`src/rtl/uart_rx_pkg.sv`:
```
// Shared definitions for the UART receive path.
//   rx_state_e  : frame-position FSM encoding (IDLE must be 0)
//   PAR_EVEN/ODD: meaning of the PAR_TYP configuration bit
//   frame_cfg_t : per-frame configuration latched at frame start
package uart_rx_pkg;

   localparam int DEF_DATA_WIDTH = 8;

   localparam logic PAR_EVEN = 1'b0;
   localparam logic PAR_ODD  = 1'b1;

   typedef enum logic [2:0] {
      ST_IDLE   = 3'd0,
      ST_START  = 3'd1,
      ST_DATA   = 3'd2,
      ST_PARITY = 3'd3,
      ST_STOP   = 3'd4
   } rx_state_e;

   typedef struct packed {
      logic par_en;
      logic par_typ;
      logic stop_2;
   } frame_cfg_t;

endpackage

```
`src/rtl/uart_rx_err_counter.sv`:
```
// Saturating event counter with clear priority.
//   clk, rst : clock, synchronous active-high reset
//   clr      : clears the count; wins over a coincident inc
//   inc      : count one event (ignored once the count is all-ones)
//   cnt      : current count
module uart_rx_err_counter #(
   parameter int WIDTH = 8
) (
   input  logic             clk,
   input  logic             rst,
   input  logic             clr,
   input  logic             inc,
   output logic [WIDTH-1:0] cnt
);

   always_ff @(posedge clk) begin
      if (rst || clr)
         cnt <= '0;
      else if (inc && (cnt != {WIDTH{1'b1}}))
         cnt <= cnt + 1'b1;
   end

endmodule

```
`src/rtl/uart_rx_frame_check.sv`:
```
// UART receive-frame checker: tracks the frame position from mid-bit
// samples, deserialises the data field LSB-first and checks start, parity
// and stop bits.
//   CLK, RST            : clock, synchronous active-high reset
//   frame_start         : falling edge seen on RX, start bit begins
//   bit_valid           : sampled_bit holds the current bit value
//   PAR_EN/PAR_TYP/STOP_2 : frame format, latched at frame start
//   clr_err_cnt         : clears err_cnt
//   P_DATA              : last completed frame's data (bit 0 = first bit)
//   data_valid          : pulse, error-free frame on P_DATA
//   frame_done          : pulse, any frame completed
//   strt_glitch         : pulse, start bit sampled high, frame aborted
//   par_err / stp_err   : pulses alongside frame_done
//   busy                : FSM not idle
//   err_cnt             : saturating count of errored frames
module uart_rx_frame_check
   import uart_rx_pkg::*;
#(
   parameter int DATA_WIDTH    = DEF_DATA_WIDTH,
   parameter int ERR_CNT_WIDTH = 8
) (
   input  logic                     CLK,
   input  logic                     RST,
   input  logic                     frame_start,
   input  logic                     bit_valid,
   input  logic                     sampled_bit,
   input  logic                     PAR_EN,
   input  logic                     PAR_TYP,
   input  logic                     STOP_2,
   input  logic                     clr_err_cnt,
   output logic [DATA_WIDTH-1:0]    P_DATA,
   output logic                     data_valid,
   output logic                     frame_done,
   output logic                     strt_glitch,
   output logic                     par_err,
   output logic                     stp_err,
   output logic                     busy,
   output logic [ERR_CNT_WIDTH-1:0] err_cnt
);

   localparam int CNT_W = $clog2(DATA_WIDTH);

   rx_state_e             state, state_nxt;
   frame_cfg_t            cfg;
   logic [DATA_WIDTH-1:0] shift_q;
   logic [CNT_W-1:0]      bit_cnt;
   logic                  stop_cnt;
   logic                  par_flag, stp_flag;

   logic cfg_load, shift_en, frame_end, glitch_ev;
   logic par_mismatch, stp_final, err_inc;

   // Parity is checked against the fully shifted data field.
   assign par_mismatch = sampled_bit != ((^shift_q) ^ (cfg.par_typ == PAR_ODD));
   // Stop flag including the bit being sampled now, so the final stop bit
   // is reflected in the same cycle the frame ends.
   assign stp_final    = stp_flag | ~sampled_bit;
   // One increment per errored frame, however many checks failed.
   assign err_inc      = glitch_ev | (frame_end & (par_flag | stp_final));

   always_ff @(posedge CLK) begin
      if (RST) state <= ST_IDLE;
      else     state <= state_nxt;
   end

   always_comb begin
      state_nxt = state;
      cfg_load  = 1'b0;
      shift_en  = 1'b0;
      frame_end = 1'b0;
      glitch_ev = 1'b0;
      case (state)
         ST_IDLE: begin
            // bit_valid here is ignored, even alongside frame_start
            if (frame_start) begin
               state_nxt = ST_START;
               cfg_load  = 1'b1;
            end
         end
         ST_START: begin
            if (bit_valid) begin
               if (sampled_bit) begin
                  glitch_ev = 1'b1;
                  state_nxt = ST_IDLE;
               end else begin
                  state_nxt = ST_DATA;
               end
            end
         end
         ST_DATA: begin
            if (bit_valid) begin
               shift_en = 1'b1;
               if (bit_cnt == CNT_W'(DATA_WIDTH-1))
                  state_nxt = cfg.par_en ? ST_PARITY : ST_STOP;
            end
         end
         ST_PARITY: begin
            if (bit_valid) state_nxt = ST_STOP;
         end
         ST_STOP: begin
            if (bit_valid && (!cfg.stop_2 || stop_cnt)) begin
               frame_end = 1'b1;
               state_nxt = ST_IDLE;
            end
         end
         default: state_nxt = ST_IDLE;
      endcase
   end

   always_ff @(posedge CLK) begin
      if (RST) begin
         cfg         <= '0;
         shift_q     <= '0;
         bit_cnt     <= '0;
         stop_cnt    <= 1'b0;
         par_flag    <= 1'b0;
         stp_flag    <= 1'b0;
         P_DATA      <= '0;
         data_valid  <= 1'b0;
         frame_done  <= 1'b0;
         strt_glitch <= 1'b0;
         par_err     <= 1'b0;
         stp_err     <= 1'b0;
         busy        <= 1'b0;
      end else begin
         strt_glitch <= glitch_ev;
         frame_done  <= frame_end;
         par_err     <= frame_end & par_flag;
         stp_err     <= frame_end & stp_final;
         data_valid  <= frame_end & ~(par_flag | stp_final);
         busy        <= (state_nxt != ST_IDLE);

         if (cfg_load) begin
            cfg      <= {PAR_EN, PAR_TYP, STOP_2};
            par_flag <= 1'b0;
            stp_flag <= 1'b0;
            stop_cnt <= 1'b0;
         end
         if (state == ST_START)
            bit_cnt <= '0;
         if (shift_en) begin
            // MSB-end insertion leaves the first received bit at bit 0
            shift_q <= {sampled_bit, shift_q[DATA_WIDTH-1:1]};
            bit_cnt <= bit_cnt + 1'b1;
         end
         if (state == ST_PARITY && bit_valid) begin
            if (par_mismatch) par_flag <= 1'b1;
            stop_cnt <= 1'b0;
         end
         if (state == ST_STOP && bit_valid) begin
            if (!sampled_bit) stp_flag <= 1'b1;
            stop_cnt <= 1'b1;
         end
         // Errored frames still update P_DATA; glitches never do.
         if (frame_end)
            P_DATA <= shift_q;
      end
   end

   uart_rx_err_counter #(.WIDTH(ERR_CNT_WIDTH)) u_err_cnt (
      .clk (CLK),
      .rst (RST),
      .clr (clr_err_cnt),
      .inc (err_inc),
      .cnt (err_cnt)
   );

endmodule

```
`config.mk`:
```
export PLATFORM = asap7
export DESIGN_NAME = uart_rx_frame_check
export DESIGN_NICKNAME = d
export VERILOG_FILES = /design/src/rtl/uart_rx_pkg.sv /design/src/rtl/uart_rx_err_counter.sv /design/src/rtl/uart_rx_frame_check.sv
export SDC_FILE = /design/constraint.sdc
export NUM_CORES = 1
export LEC_CHECK = 0
export ABC_AREA = 1
export BUFFER_PORTS_ARGS = -buffer_cell BUFx2_ASAP7_75t_R
export CORE_MARGIN = 1
export CORE_UTILIZATION = 57
export CORNER = TC
export DETAILED_ROUTE_END_ITERATION = 7
export HOLD_SLACK_MARGIN = 3.0
export PLACE_DENSITY = 0.78
export REMOVE_ABC_BUFFERS = 1
export SETUP_SLACK_MARGIN = 50.0
export SYNTH_ARGS = -nofsm -noshare
export SYNTH_HDL_FRONTEND = slang
export SYNTH_SLANG_ARGS = --single-unit
```
`constraint.sdc`:
```
# times in ps, capacitances in fF
create_clock -name CLK -period 320 [get_ports CLK]
set_input_delay 80 -clock CLK [delete_from_list [all_inputs] [get_ports CLK]]
set_output_delay 80 -clock CLK [all_outputs]
set_load 1 [all_outputs]
```
# Yosys cells after proc, flatten, opt, wreduce, memory -nomap -nowiden
# Cells that the tools add are included.
[op_classes] n_eq_ne=7 muxes=29 add_sub_neg=2 bitwise=10 n_reduce_logical=12
[op_table] cell="two-way mux 3 bit" n=9
[op_table] cell="two-way mux 1 bit" n=18
[op_table] cell="case mux 3 bit (5 select lines)" n=1
[op_table] cell="adder 8 x 1 -> 8 bit, second input constant" n=1
[op_table] cell="inequality test 8 bit, second input constant" n=1
[op_table] cell="parity 8 bit" n=1
[op_table] cell="== test 3 x 2 -> 1 bit, second input constant" n=2
[op_table] cell="== test 3 bit, second input constant" n=2
[op_table] cell="nonzero test 3 bit" n=2
[op_table] cell="bitwise AND 1 bit" n=4
[op_table] cell="logical AND 1 bit" n=4
[op_table] cell="adder 3 x 1 -> 3 bit, second input constant" n=1
[op_table] cell="== test 3 x 1 -> 1 bit, second input constant" n=1
[op_table] cell="logical NOT 3 bit" n=1
[op_table] cell="bitwise OR 1 bit" n=3
[op_table] cell="logical OR 1 bit" n=2
[op_table] cell="two-way mux 2 bit" n=1
[op_table] cell="inverter 1 bit" n=2
[op_table] cell="nonzero test 2 bit" n=1
[op_table] cell="logical NOT 1 bit" n=1
[op_table] cell="inequality test 1 bit" n=1
[op_table] cell="bitwise XOR 1 bit" n=1
[word_totals] register_bits=42 out_inout_bits=22 word_cells=77

# Depth between registers and ports, before layout
# Gate-level depths: netlist of the first run.
[logic_depth] depth_word=8 depth_mapped=8 ltp_nobuf=8

# Cells and area by module
# From an unflattened synthesis of the first run, not the netlist that was laid out.
[unflattened] cells_unflattened=279 area_unflattened_um2=34.846
[by_module_without_submodules] module="uart_rx_frame_check" instances=1 seq_area_each_um2=9.914 area_each_um2=26.652 cells_each=214
[by_module_without_submodules] module="uart_rx_err_counter" instances=1 seq_area_each_um2=2.333 area_each_um2=8.194 cells_each=65

# Worst setup path after synthesis of the first run
# Ideal clock, no wire load.
[synth_timing] path_kind="input -> register" from="input bit_valid" to="register u_err_cnt.cnt[7]" t_required_ps=305.1 cell_stages=7 path_slack_ps=64.6 arrival_ps=240.5 setup_time_ps=14.9 cell_sequence="INVx2 OR4x1 NOR2x2 NOR2x2 INVx8 AO21x1 AND2x4"
[synth_via] elab_chain_cells=6 word_cells_on_any_way=8 classes_between="mux (4); bitwise (2); reduce/logical (2)"
[synth_lines] element="from (decl)" line="uart_rx_frame_check.sv:25" rtl="input logic bit_valid,"
[synth_lines] element="logical AND 1 bit" line="uart_rx_frame_check.sv:101" rtl="if (bit_valid && (!cfg.stop_2 || stop_cnt)) begin"
[synth_lines] element="two-way mux 1 bit" line="uart_rx_frame_check.sv:101"
[synth_lines] element="two-way mux 1 bit" line="uart_rx_frame_check.sv:72" rtl="case (state)"
[synth_lines] element="bitwise AND 1 bit" line="uart_rx_frame_check.sv:59" rtl="assign err_inc = glitch_ev | (frame_end & (par_flag | stp_final));"
[synth_lines] element="bitwise OR 1 bit (*)" line="uart_rx_frame_check.sv:59"
[synth_lines] element="logical AND 1 bit (*)" line="uart_rx_err_counter.sv:19" rtl="else if (inc && (cnt != {WIDTH{1'b1}}))"
[synth_lines] element="to (signal assigned)" line="uart_rx_err_counter.sv:20" rtl="cnt <= cnt + 1'b1;"
[synth_lines] element="to (decl)" line="uart_rx_err_counter.sv:13" rtl="output logic [WIDTH-1:0] cnt"
# Every way passes the cells marked *; elsewhere a longest branch is shown, timed or not.
# A chain may end at the register's enable or synchronous reset.

# Worst setup path in the final report of the first run
[layout_timing] from="register u_err_cnt.cnt[0]" to="output err_cnt[0]"
[layout_rtl] element="to (decl)" line="uart_rx_frame_check.sv:38" rtl="output logic [ERR_CNT_WIDTH-1:0] err_cnt"
# No word-level cell between the ends.

==> out/qor.csv, run 1 <==
metric;value;unit
CP Data Arrival Time;177;ps
Routed Antenna Nets;0;
endpoint class of the critical path;primary output;
clock root buffer;BUFx2;
Residual DRC;0;
IO buf count;30;
final instance area;35.8;um^2
Die ar.;87.8;um^2
type of origin of the critical path;register;
worst r2r path cells;7;
Site Rows;27;
DR iter-0 viols;40;
WHS;46.3;ps
htree depth;2;
delay-heaviest family, CP;flip-flops;
Final min period;257;ps
Hold Vio Cnt, Final;0;
GP Congestion;0.501;
worst slew pin tran;87.4;ps
wire length per cell;1.40;um
unrepaired setup endpoints after global routing;false;
DR pass1 iterations;3;
share of power burned in registers;56.1;%
Max Cap Viol;0;
syn avg cell area;0.128;um^2
P_leak;0.0341;uW
Routed WL;468;um
Overall Power;286;uW
outcome;finished, final reports clean;
WP buf/inv;2;
vias per cell;5.83;
antenna cell count;0;
Vias;1952;
Initial Util;57.9;%
register area share after synthesis;39.5;%
# nets final;289;
first-pass GRT wire length;791;um
Final Setup Violations;0;
hold-critical path depth;2;
Distinct cells, synth;27;
die width;9.37;um
CTS buffer count;5;
max-slew violations;0;
ratio of cells with drive above 1 in the final layout;41.3;%
Cell Chain, Critical Path;INVx1 > BUFx2;
HP Class;input port to register;
CTS tree;built;
hold_buf cts;0;
clk buf depth;2;
worst skew pair latency;55;ps
internal power;216;uW
total gr overflow;0;
Ys Warns;1;
placed cell areas;34.7;um^2
Max Freq;3900;MHz
Mapped Area;31.0;um^2
Clock power frac;33.0;%
Sw Share;24.4;%
Power Dens Cells;7980;nW/um^2
period utilisation layout;80.2;%
Sink Count;42;
fill count;290;
synthesized flop and latch total;42;
post-synthesis instance total;242;
largest net degree at the start of global routing;15;
DP Wirelength;360;um
switching power total;69.6;uW
Critical Path Stages;2;
IO Pins;31;
worst vdd ir;3.13;mV
Total GRT Usage;6.96;%
Final Skew;5.91;ps
core area;53.5;um^2
max incr delay on CP;74;ps
Rel. slew slack;72.7;%
clk slew on worst S/H paths;37;ps
critical path's slowest cell;DFFHQNx1;
Sum Neg Setup Slack;0;ps
Die H;9.37;um
WS Path Type;register to primary output;
Critical Path RT;240;ps
vias in the first global route;1932;
Critical Path Fanout Max;4;
Comb pwr share;10.9;%
Area Growth Syn to Fin;15.6;%
[cell usage after synthesis, drive strengths merged]
cell | number | area (um^2)
NOR2 | 8 | 0.875
DFFHQN | 42 | 12.2
XOR2 | 13 | 2.08
OR4 | 1 | 0.102
AOI221 | 1 | 0.204
AOI21 | 14 | 1.63
AND3 | 8 | 0.744
OA211 | 3 | 0.350
INV | 51 | 2.42
OR3 | 3 | 0.262
OAI21 | 12 | 1.40
XNOR2 | 2 | 0.321
AO21 | 10 | 0.875
BUF | 7 | 0.525
AO32 | 2 | 0.233
NAND2 | 19 | 1.72
AND2 | 12 | 1.11
NAND3 | 7 | 1.12
OA21 | 27 | 2.76
[cells in the final DEF (no fill, tap or decap), types with 8 or more instances in the layout]
master / n
OA21x2: 27
INVx1: 46
AOI21x1: 14
DFFHQNx1: 42
BUFx2: 35
OAI21x1: 12
XOR2x2: 13
AND2x2: 11
NAND2x1: 17
BUFx3: 8
AO21x1: 10
[kinds of logic after synthesis]
family | synth area share [%]
flops | 39.5
simple gates | 19.2
xor+xnor | 7.76
buf+inv | 9.51
compound gates | 24.0
[state kept, by name, summed over array words and instances, names as in the netlist, 3 cells and up]
signal         count
shift_q            8
P_DATA             8
bit_cnt            3
cfg                3
u_err_cnt.cnt      8
state              3
[area by class of cell]
class / count / area [um^2] / share of cell area (%)
Timing Repair Buffer: 38 / 2.89 / 8.06
Inverter: 51 / 2.42 / 6.76
Multi-Input combinational cell: 142 / 15.8 / 44.2
Tap cell: 54 / 1.57 / 4.40
Sequential cell: 42 / 12.2 / 34.2
Clock buffer: 7 / 0.773 / 2.16
Clock inverter: 1 / 0.0729 / 0.203
[through the flow]
| step | setup slack [ps] | instances | utilization, % |
|---|---|---|---|
| CTS | 50.9 | 333 | 66.5 |
| floorplan | 64.1 | 235 | - |
| global placement | 44.1 | 325 | 64.9 |
| detailed placement | 40.8 | 325 | 64.9 |
| global route | 53.8 | 335 | 66.9 |
| finish | 63.4 | 335 | 66.9 |
[timing repair]
action | CTS | global route
endpoints found under the setup margin | 0 | 8
setup buffers | 0 | 2
endpoints found under the hold margin | 0 | 0
gates resized for setup | 0 | 1
[routing by layer]
| layer | GRT usage, % | vias to the layer above | wire [um] |
|---|---|---|---|
| M7 | 0 | - | 0 |
| M6 | 0 | 0 | 0 |
| M5 | 2.45 | 0 | 16 |
| M4 | 2.67 | 19 | 39 |
| M3 | 14.0 | 84 | 230 |
| M2 | 14.7 | 1008 | 182 |
| M1 | - | 841 | - |
[path summary, 6_finish.rpt]
| check | start | end | slack (ps) |
|---|---|---|---|
| setup / recovery | u_err_cnt.cnt[0] | err_cnt[0] | 63 |
| hold reg to reg | shift_q[0] | P_DATA[0] | 55 |
| setup reg to reg | u_err_cnt.cnt[0] | u_err_cnt.cnt[6] | 64 |
| hold / removal | RST | par_flag | 46 |
[power by group through the flow]
stage / clock network (uW) / logic (uW) / registers [uW]
2_1_floorplan: 0 / 24.7 / 167
3_3_place_gp: 0 / 30.8 / 167
3_5_place_dp: 0 / 31.0 / 167
4_1_cts: 95.6 / 31.1 / 160
5_1_grt: 101 / 32.7 / 160
6_report: 94.4 / 31.2 / 160
Note: power is estimated with default switching activity, not from simulation.
==> inputs of run 2 (changes only) <==
--- a/config.mk
+++ b/config.mk
@@ -8,11 +8,11 @@
 export ABC_AREA = 1
 export BUFFER_PORTS_ARGS = -buffer_cell BUFx2_ASAP7_75t_R
 export CORE_MARGIN = 1
-export CORE_UTILIZATION = 57
+export CORE_UTILIZATION = 52
 export CORNER = TC
 export DETAILED_ROUTE_END_ITERATION = 7
 export HOLD_SLACK_MARGIN = 3.0
-export PLACE_DENSITY = 0.78
+export PLACE_DENSITY = 0.75
 export REMOVE_ABC_BUFFERS = 1
 export SETUP_SLACK_MARGIN = 50.0
 export SYNTH_ARGS = -nofsm -noshare
==> constraint.sdc (replaced) <==
# times in ps, capacitances in fF
create_clock -name CLK -period 220 [get_ports CLK]
set_input_delay 55 -clock CLK [delete_from_list [all_inputs] [get_ports CLK]]
set_output_delay 55 -clock CLK [all_outputs]
set_load 1 [all_outputs]
==> run 2 against run 1 <==
  * Largest cell class unchanged
  * Die area is 7.5% higher
  * Clock skew is 0.68 ps lower
  * Core utilization is 6.2 points higher
  * Sequential power is 46% higher
  * Clock power is 10% higher
  * Sequential share of layout area is 5.3 points lower
  * Power is 38% higher
  * Register-to-register slack worse by 82 ps
  * Critical path depth is 5 higher
  * Global-route usage is 0.071 points higher
  * First-iteration DRC count is 30% lower
  * The run now ends with negative setup slack unresolved
==> out/qor.csv, run 2 (synthesized netlist as in run 1, its figures left out) <==
metric;value;unit
first-pass GRT wire length;881;um
Critical Path Fanout Max;8;
worst slack, placed;-22.6;ps
Total GRT Usage;7.03;%
IO Pins;31;
Die ar.;94.4;um^2
Final min period;238;ps
endpoint class of the critical path;register;
largest registers;P_DATA x8, shift_q x8, u_err_cnt.cnt x8;
clock root buffer;BUFx2;
delay-heaviest family, CP;simple AND/OR/NAND/NOR gates;
WP buf/inv;2;
Critical Path RT;262;ps
Vias;2242;
hold_buf cts;0;
Final Skew;5.24;ps
wire length per cell;1.38;um
outcome;finished with violations;
max incr delay on CP;68;ps
Max Cap Viol;0;
clk slew on worst S/H paths;37;ps
Sum Neg Setup Slack;-255;ps
unrepaired setup endpoints after global routing;true;
vias in the first global route;2112;
fin worst setup slack;-17.9;ps
Cell Chain, Critical Path;INVx2 > OR4x1 > NOR2x2 > NOR2x2 > INVx8 > AO21x1 > AND2x4;
CTS tree;built;
r2r setup slk;-18;ps
Overall Power;394;uW
Routed WL;545;um
HP Class;input port to register;
max-slew violations;0;
worst skew pair latency;53;ps
Site Rows;28;
vias per cell;5.68;
DR pass1 iterations;2;
final instance area;42.4;um^2
failing checks;negative setup slack;
final core utilization;73.1;%
Routed Antenna Nets;0;
total gr overflow;0;
DR iter-0 viols;28;
Max Freq;4200;MHz
htree depth;2;
clk buf depth;2;
Die H;9.72;um
Area Growth Syn to Fin;36.8;%
Power Dens Cells;9300;nW/um^2
critical path's slowest cell;DFFHQNx1;
Residual DRC;0;
Sink Count;42;
worst vdd ir;2.68;mV
# nets final;348;
core area;58.0;um^2
most frequent CP cell;NOR2x2;
commonest non-fill, non-tap cell in the layout;BUFx3;
CTS buffer count;5;
Rel. slew slack;76.1;%
type of origin of the critical path;register;
DP Wirelength;377;um
CP Data Arrival Time;280;ps
die width;9.72;um
GP Congestion;0.533;
Hold Vio Cnt, Final;0;
antenna cell count;0;
P_leak;0.0493;uW
Initial Util;53.4;%
Final Setup Violations;31;
period utilisation layout;108;%
placed cell areas;37.3;um^2
WS Path Type;register to register;
worst slew pin tran;76.5;ps
ratio of cells with drive above 1 in the final layout;54.9;%
commonest cells after routing, fill and taps aside;BUFx3 (80), DFFHQNx1 (42), INVx1 (35), OA21x2 (27), NAND2x1 (16);
IO buf count;30;
largest net degree at the start of global routing;27;
==> run 2: area by class of cell <==
cell class	instances	area (um^2)
multi-input cells	142	16.3
fillers	295	15.6
flip-flops and latches	42	12.2
repair buffers	97	9.01
inverters	51	2.65
well taps	56	1.63
clock buffers	6	0.481
clock inverters	1	0.0729
==> run 2: worst register-to-register path, stage by stage, from the launching register on <==
cell      delay (ps)
DFFHQNx1          68
INVx2             14
OR4x1             50
NOR2x2            18
NOR2x2            21
INVx8             16
AO21x1            22
AND2x4            19
==> run 2: repair_timing <==
action	4_1_cts	5_1_grt
setup endpoints to repair	64	64
gates cloned	1	0
setup buffers	22	11
pin swaps	7	6
resized for setup	51	5
==> run 2: path summary, 6_finish.rpt <==
kind	startpoint	end	depth (start not counted)
worst min register to register	shift_q[0]	P_DATA[0]	1
worst max register to register	state[1]	u_err_cnt.cnt[7]	7
worst min-delay path	PAR_EN	cfg[2]	2
worst max-delay path	state[1]	u_err_cnt.cnt[7]	7
==> run 2: where the power goes <==
| part | leakage (uW) | internal [uW] | switching, uW |
|---|---|---|---|
| clock network | 0.000554 | 33.5 | 70.0 |
| registers | 0.00923 | 230 | 3.21 |
| logic | 0.0395 | 31.0 | 26.9 |
==> run 2: layer usage <==
layer  share of wire [%]  GRT usage, %  wire (um)  vias up
M4                   6.1          2.24         33       19
M7                     0             0          0        -
M3                    51          14.3        279       83
M5                   3.1          2.15         17        0
M6                     0             0          0        0
M2                    39          15.3        215     1182
M1                     -             -          -      958
==> run 2: metrics by stage <==
stage               hold slack [ps]  instances
global route                   23.4        395
CTS                            25.8        384
finish                         27.3        395
detailed placement             58.6        354
global placement               58.0        354
floorplan                      49.7        235
==> inputs of run 3 (changes only) <==
--- a/config.mk
+++ b/config.mk
@@ -7,12 +7,14 @@
 export LEC_CHECK = 0
 export ABC_AREA = 1
 export BUFFER_PORTS_ARGS = -buffer_cell BUFx2_ASAP7_75t_R
+export CAP_MARGIN = 20
 export CORE_MARGIN = 1
-export CORE_UTILIZATION = 52
+export CORE_UTILIZATION = 54
 export CORNER = TC
+export CTS_BUF_LIST = BUFx4_ASAP7_75t_R BUFx8_ASAP7_75t_R
 export DETAILED_ROUTE_END_ITERATION = 7
 export HOLD_SLACK_MARGIN = 3.0
-export PLACE_DENSITY = 0.75
+export PLACE_DENSITY = 0.78
 export REMOVE_ABC_BUFFERS = 1
 export SETUP_SLACK_MARGIN = 50.0
 export SYNTH_ARGS = -nofsm -noshare
==> run 3 against run 2 <==
  * The run still ends with negative setup slack unresolved
  * Worst setup slack lost 2.1 ps
  * Final cell count fell by 1.3%
  * Core utilization is 5.2 points higher
==> out/qor.csv, run 3 (synthesized netlist as in run 1, its figures left out) <==
metric;value;unit
placed cell areas;37.5;um^2
delay-heaviest family, CP;simple AND/OR/NAND/NOR gates;
Routed Antenna Nets;0;
worst skew pair latency;57;ps
die width;9.57;um
largest registers;P_DATA x8, shift_q x8, u_err_cnt.cnt x8;
worst r2r path cells;6;
clk buf depth;2;
clk slew on worst S/H paths;24;ps
IO buf count;30;
commonest cells after routing, fill and taps aside;BUFx3 (70), DFFHQNx1 (42), INVx1 (36), OA21x2 (27), AOI21x1 (14);
CTS buffer count;5;
WS Path Type;register to register;
Hold Vio Cnt, Final;0;
hold_buf cts;0;
period utilisation layout;109;%
Power Dens Cells;9740;nW/um^2
fin worst setup slack;-20.0;ps
fill count;248;
reg2reg start;state[0];
outcome;finished with violations;
Final min period;240;ps
DP Wirelength;377;um
core area;54.7;um^2
Critical Path RT;266;ps
vias in the first global route;2119;
critical path's slowest cell;DFFHQNx1;
htree depth;2;
Initial Util;56.6;%
final instance area;42.9;um^2
ratio of cells with drive above 1 in the final layout;55.7;%
Die H;9.57;um
clock root buffer;BUFx4;
worst hold path endpoint;cfg[1];
failing checks;negative setup slack;
Routed WL;597;um
HP Class;input port to register;
DR iter-0 viols;33;
Final Setup Violations;23;
IO Pins;31;
Max Freq;4170;MHz
final core utilization;78.3;%
Final Skew;3.80;ps
worst slew pin tran;78.4;ps
hold-critical path depth;2;
r2r setup slk;-20;ps
P_leak;0.0501;uW
Sum Neg Setup Slack;-198;ps
type of origin of the critical path;register;
commonest non-fill, non-tap cell in the layout;BUFx3;
unrepaired setup endpoints after global routing;true;
Sink Count;42;
Site Rows;27;
Area Growth Syn to Fin;38.3;%
most frequent CP cell;NOR2x2;
DR pass1 iterations;4;
WP buf/inv;1;
total gr overflow;0;
first-pass GRT wire length;889;um
Die ar.;91.7;um^2
# nets final;344;
Cell Chain, Critical Path;OR4x1 > NOR2x2 > NOR2x2 > INVx8 > AO21x1 > AND2x4;
max-slew violations;0;
Residual DRC;0;
Max Cap Viol;0;
Rel. slew slack;75.5;%
Vias;2333;
GP Congestion;0.515;
start point of the worst min-delay path;PAR_TYP;
CTS tree;built;
Total GRT Usage;7.69;%
CP Data Arrival Time;286;ps
antenna cell count;0;
vias per cell;5.98;
wire length per cell;1.53;um
largest net degree at the start of global routing;27;
Critical Path Fanout Max;8;
Overall Power;417;uW
max incr delay on CP;75;ps
reg2reg end;u_err_cnt.cnt[7];
endpoint class of the critical path;register;
worst vdd ir;3.76;mV
## run 3: changes by cell type in the layout (fill, tap and decap cells not counted), sizes merged
cell	delta
INV	+2
BUF	-5
## run 3: cell type report
class | count | area (um^2) | area share (%)
Timing Repair Buffer | 93 | 8.97 | 20.9
Clock buffer | 5 | 0.510 | 1.19
Sequential cell | 42 | 12.2 | 28.6
Multi-Input combinational cell | 142 | 16.7 | 39.1
Clock inverter | 3 | 0.190 | 0.442
Inverter | 51 | 2.62 | 6.12
Tap cell | 54 | 1.57 | 3.67
## run 3: layer usage
layer  wire, um  part of all wire [%]  track usage [%]  vias up
M7            0                     0                0        -
M6            0                     0                0        0
M5           19                   3.2             2.54        0
M4           59                   9.9             2.85       20
M3          304                    51             15.8      126
M2          214                    36             16.1     1236
M1            -                     -                -      951
## run 3: timing repair
action	4_1_cts	5_1_grt
gates resized for setup	51	14
pin swaps	10	19
setup buffers	16	9
gates cloned	1	1
setup endpoints to repair	64	64
## run 3: worst reg2reg max path, stage by stage, from the launching register on
cell and delay, ps:
DFFHQNx1 75, OR4x1 57, NOR2x2 19, NOR2x2 21, INVx8 16, AO21x1 23
AND2x4 19
## run 3: through the flow
step / worst slack, ps / hold WS, ps / cells
4_1_cts: -13.5 / 26.8 / 380
3_5_place_dp: -24.6 / 58.6 / 355
2_1_floorplan: -33.6 / 49.7 / 235
6_report: -20.0 / 27.5 / 390
3_3_place_gp: -22.3 / 58.3 / 355
5_1_grt: -23.3 / 25.1 / 390
## run 3: worst max-delay path by stage
stage               from               end  cells past startpoint
3_3_place_gp   bit_valid  u_err_cnt.cnt[7]                      8
5_1_grt         state[0]  u_err_cnt.cnt[7]                      6
2_1_floorplan   state[1]              busy                      8
3_5_place_dp   bit_valid  u_err_cnt.cnt[7]                      8
6_report        state[0]  u_err_cnt.cnt[7]                      6
4_1_cts         state[1]  u_err_cnt.cnt[7]                      7
## run 3: where the power goes
group / leakage (uW) / total [uW] / switching (uW) / internal [uW]
clock network: 0.000776 / 121 / 75.6 / 45.5
logic: 0.0400 / 62.4 / 29.1 / 33.3
registers: 0.00923 / 234 / 3.48 / 230
total: 0.0501 / 417 / 108 / 309
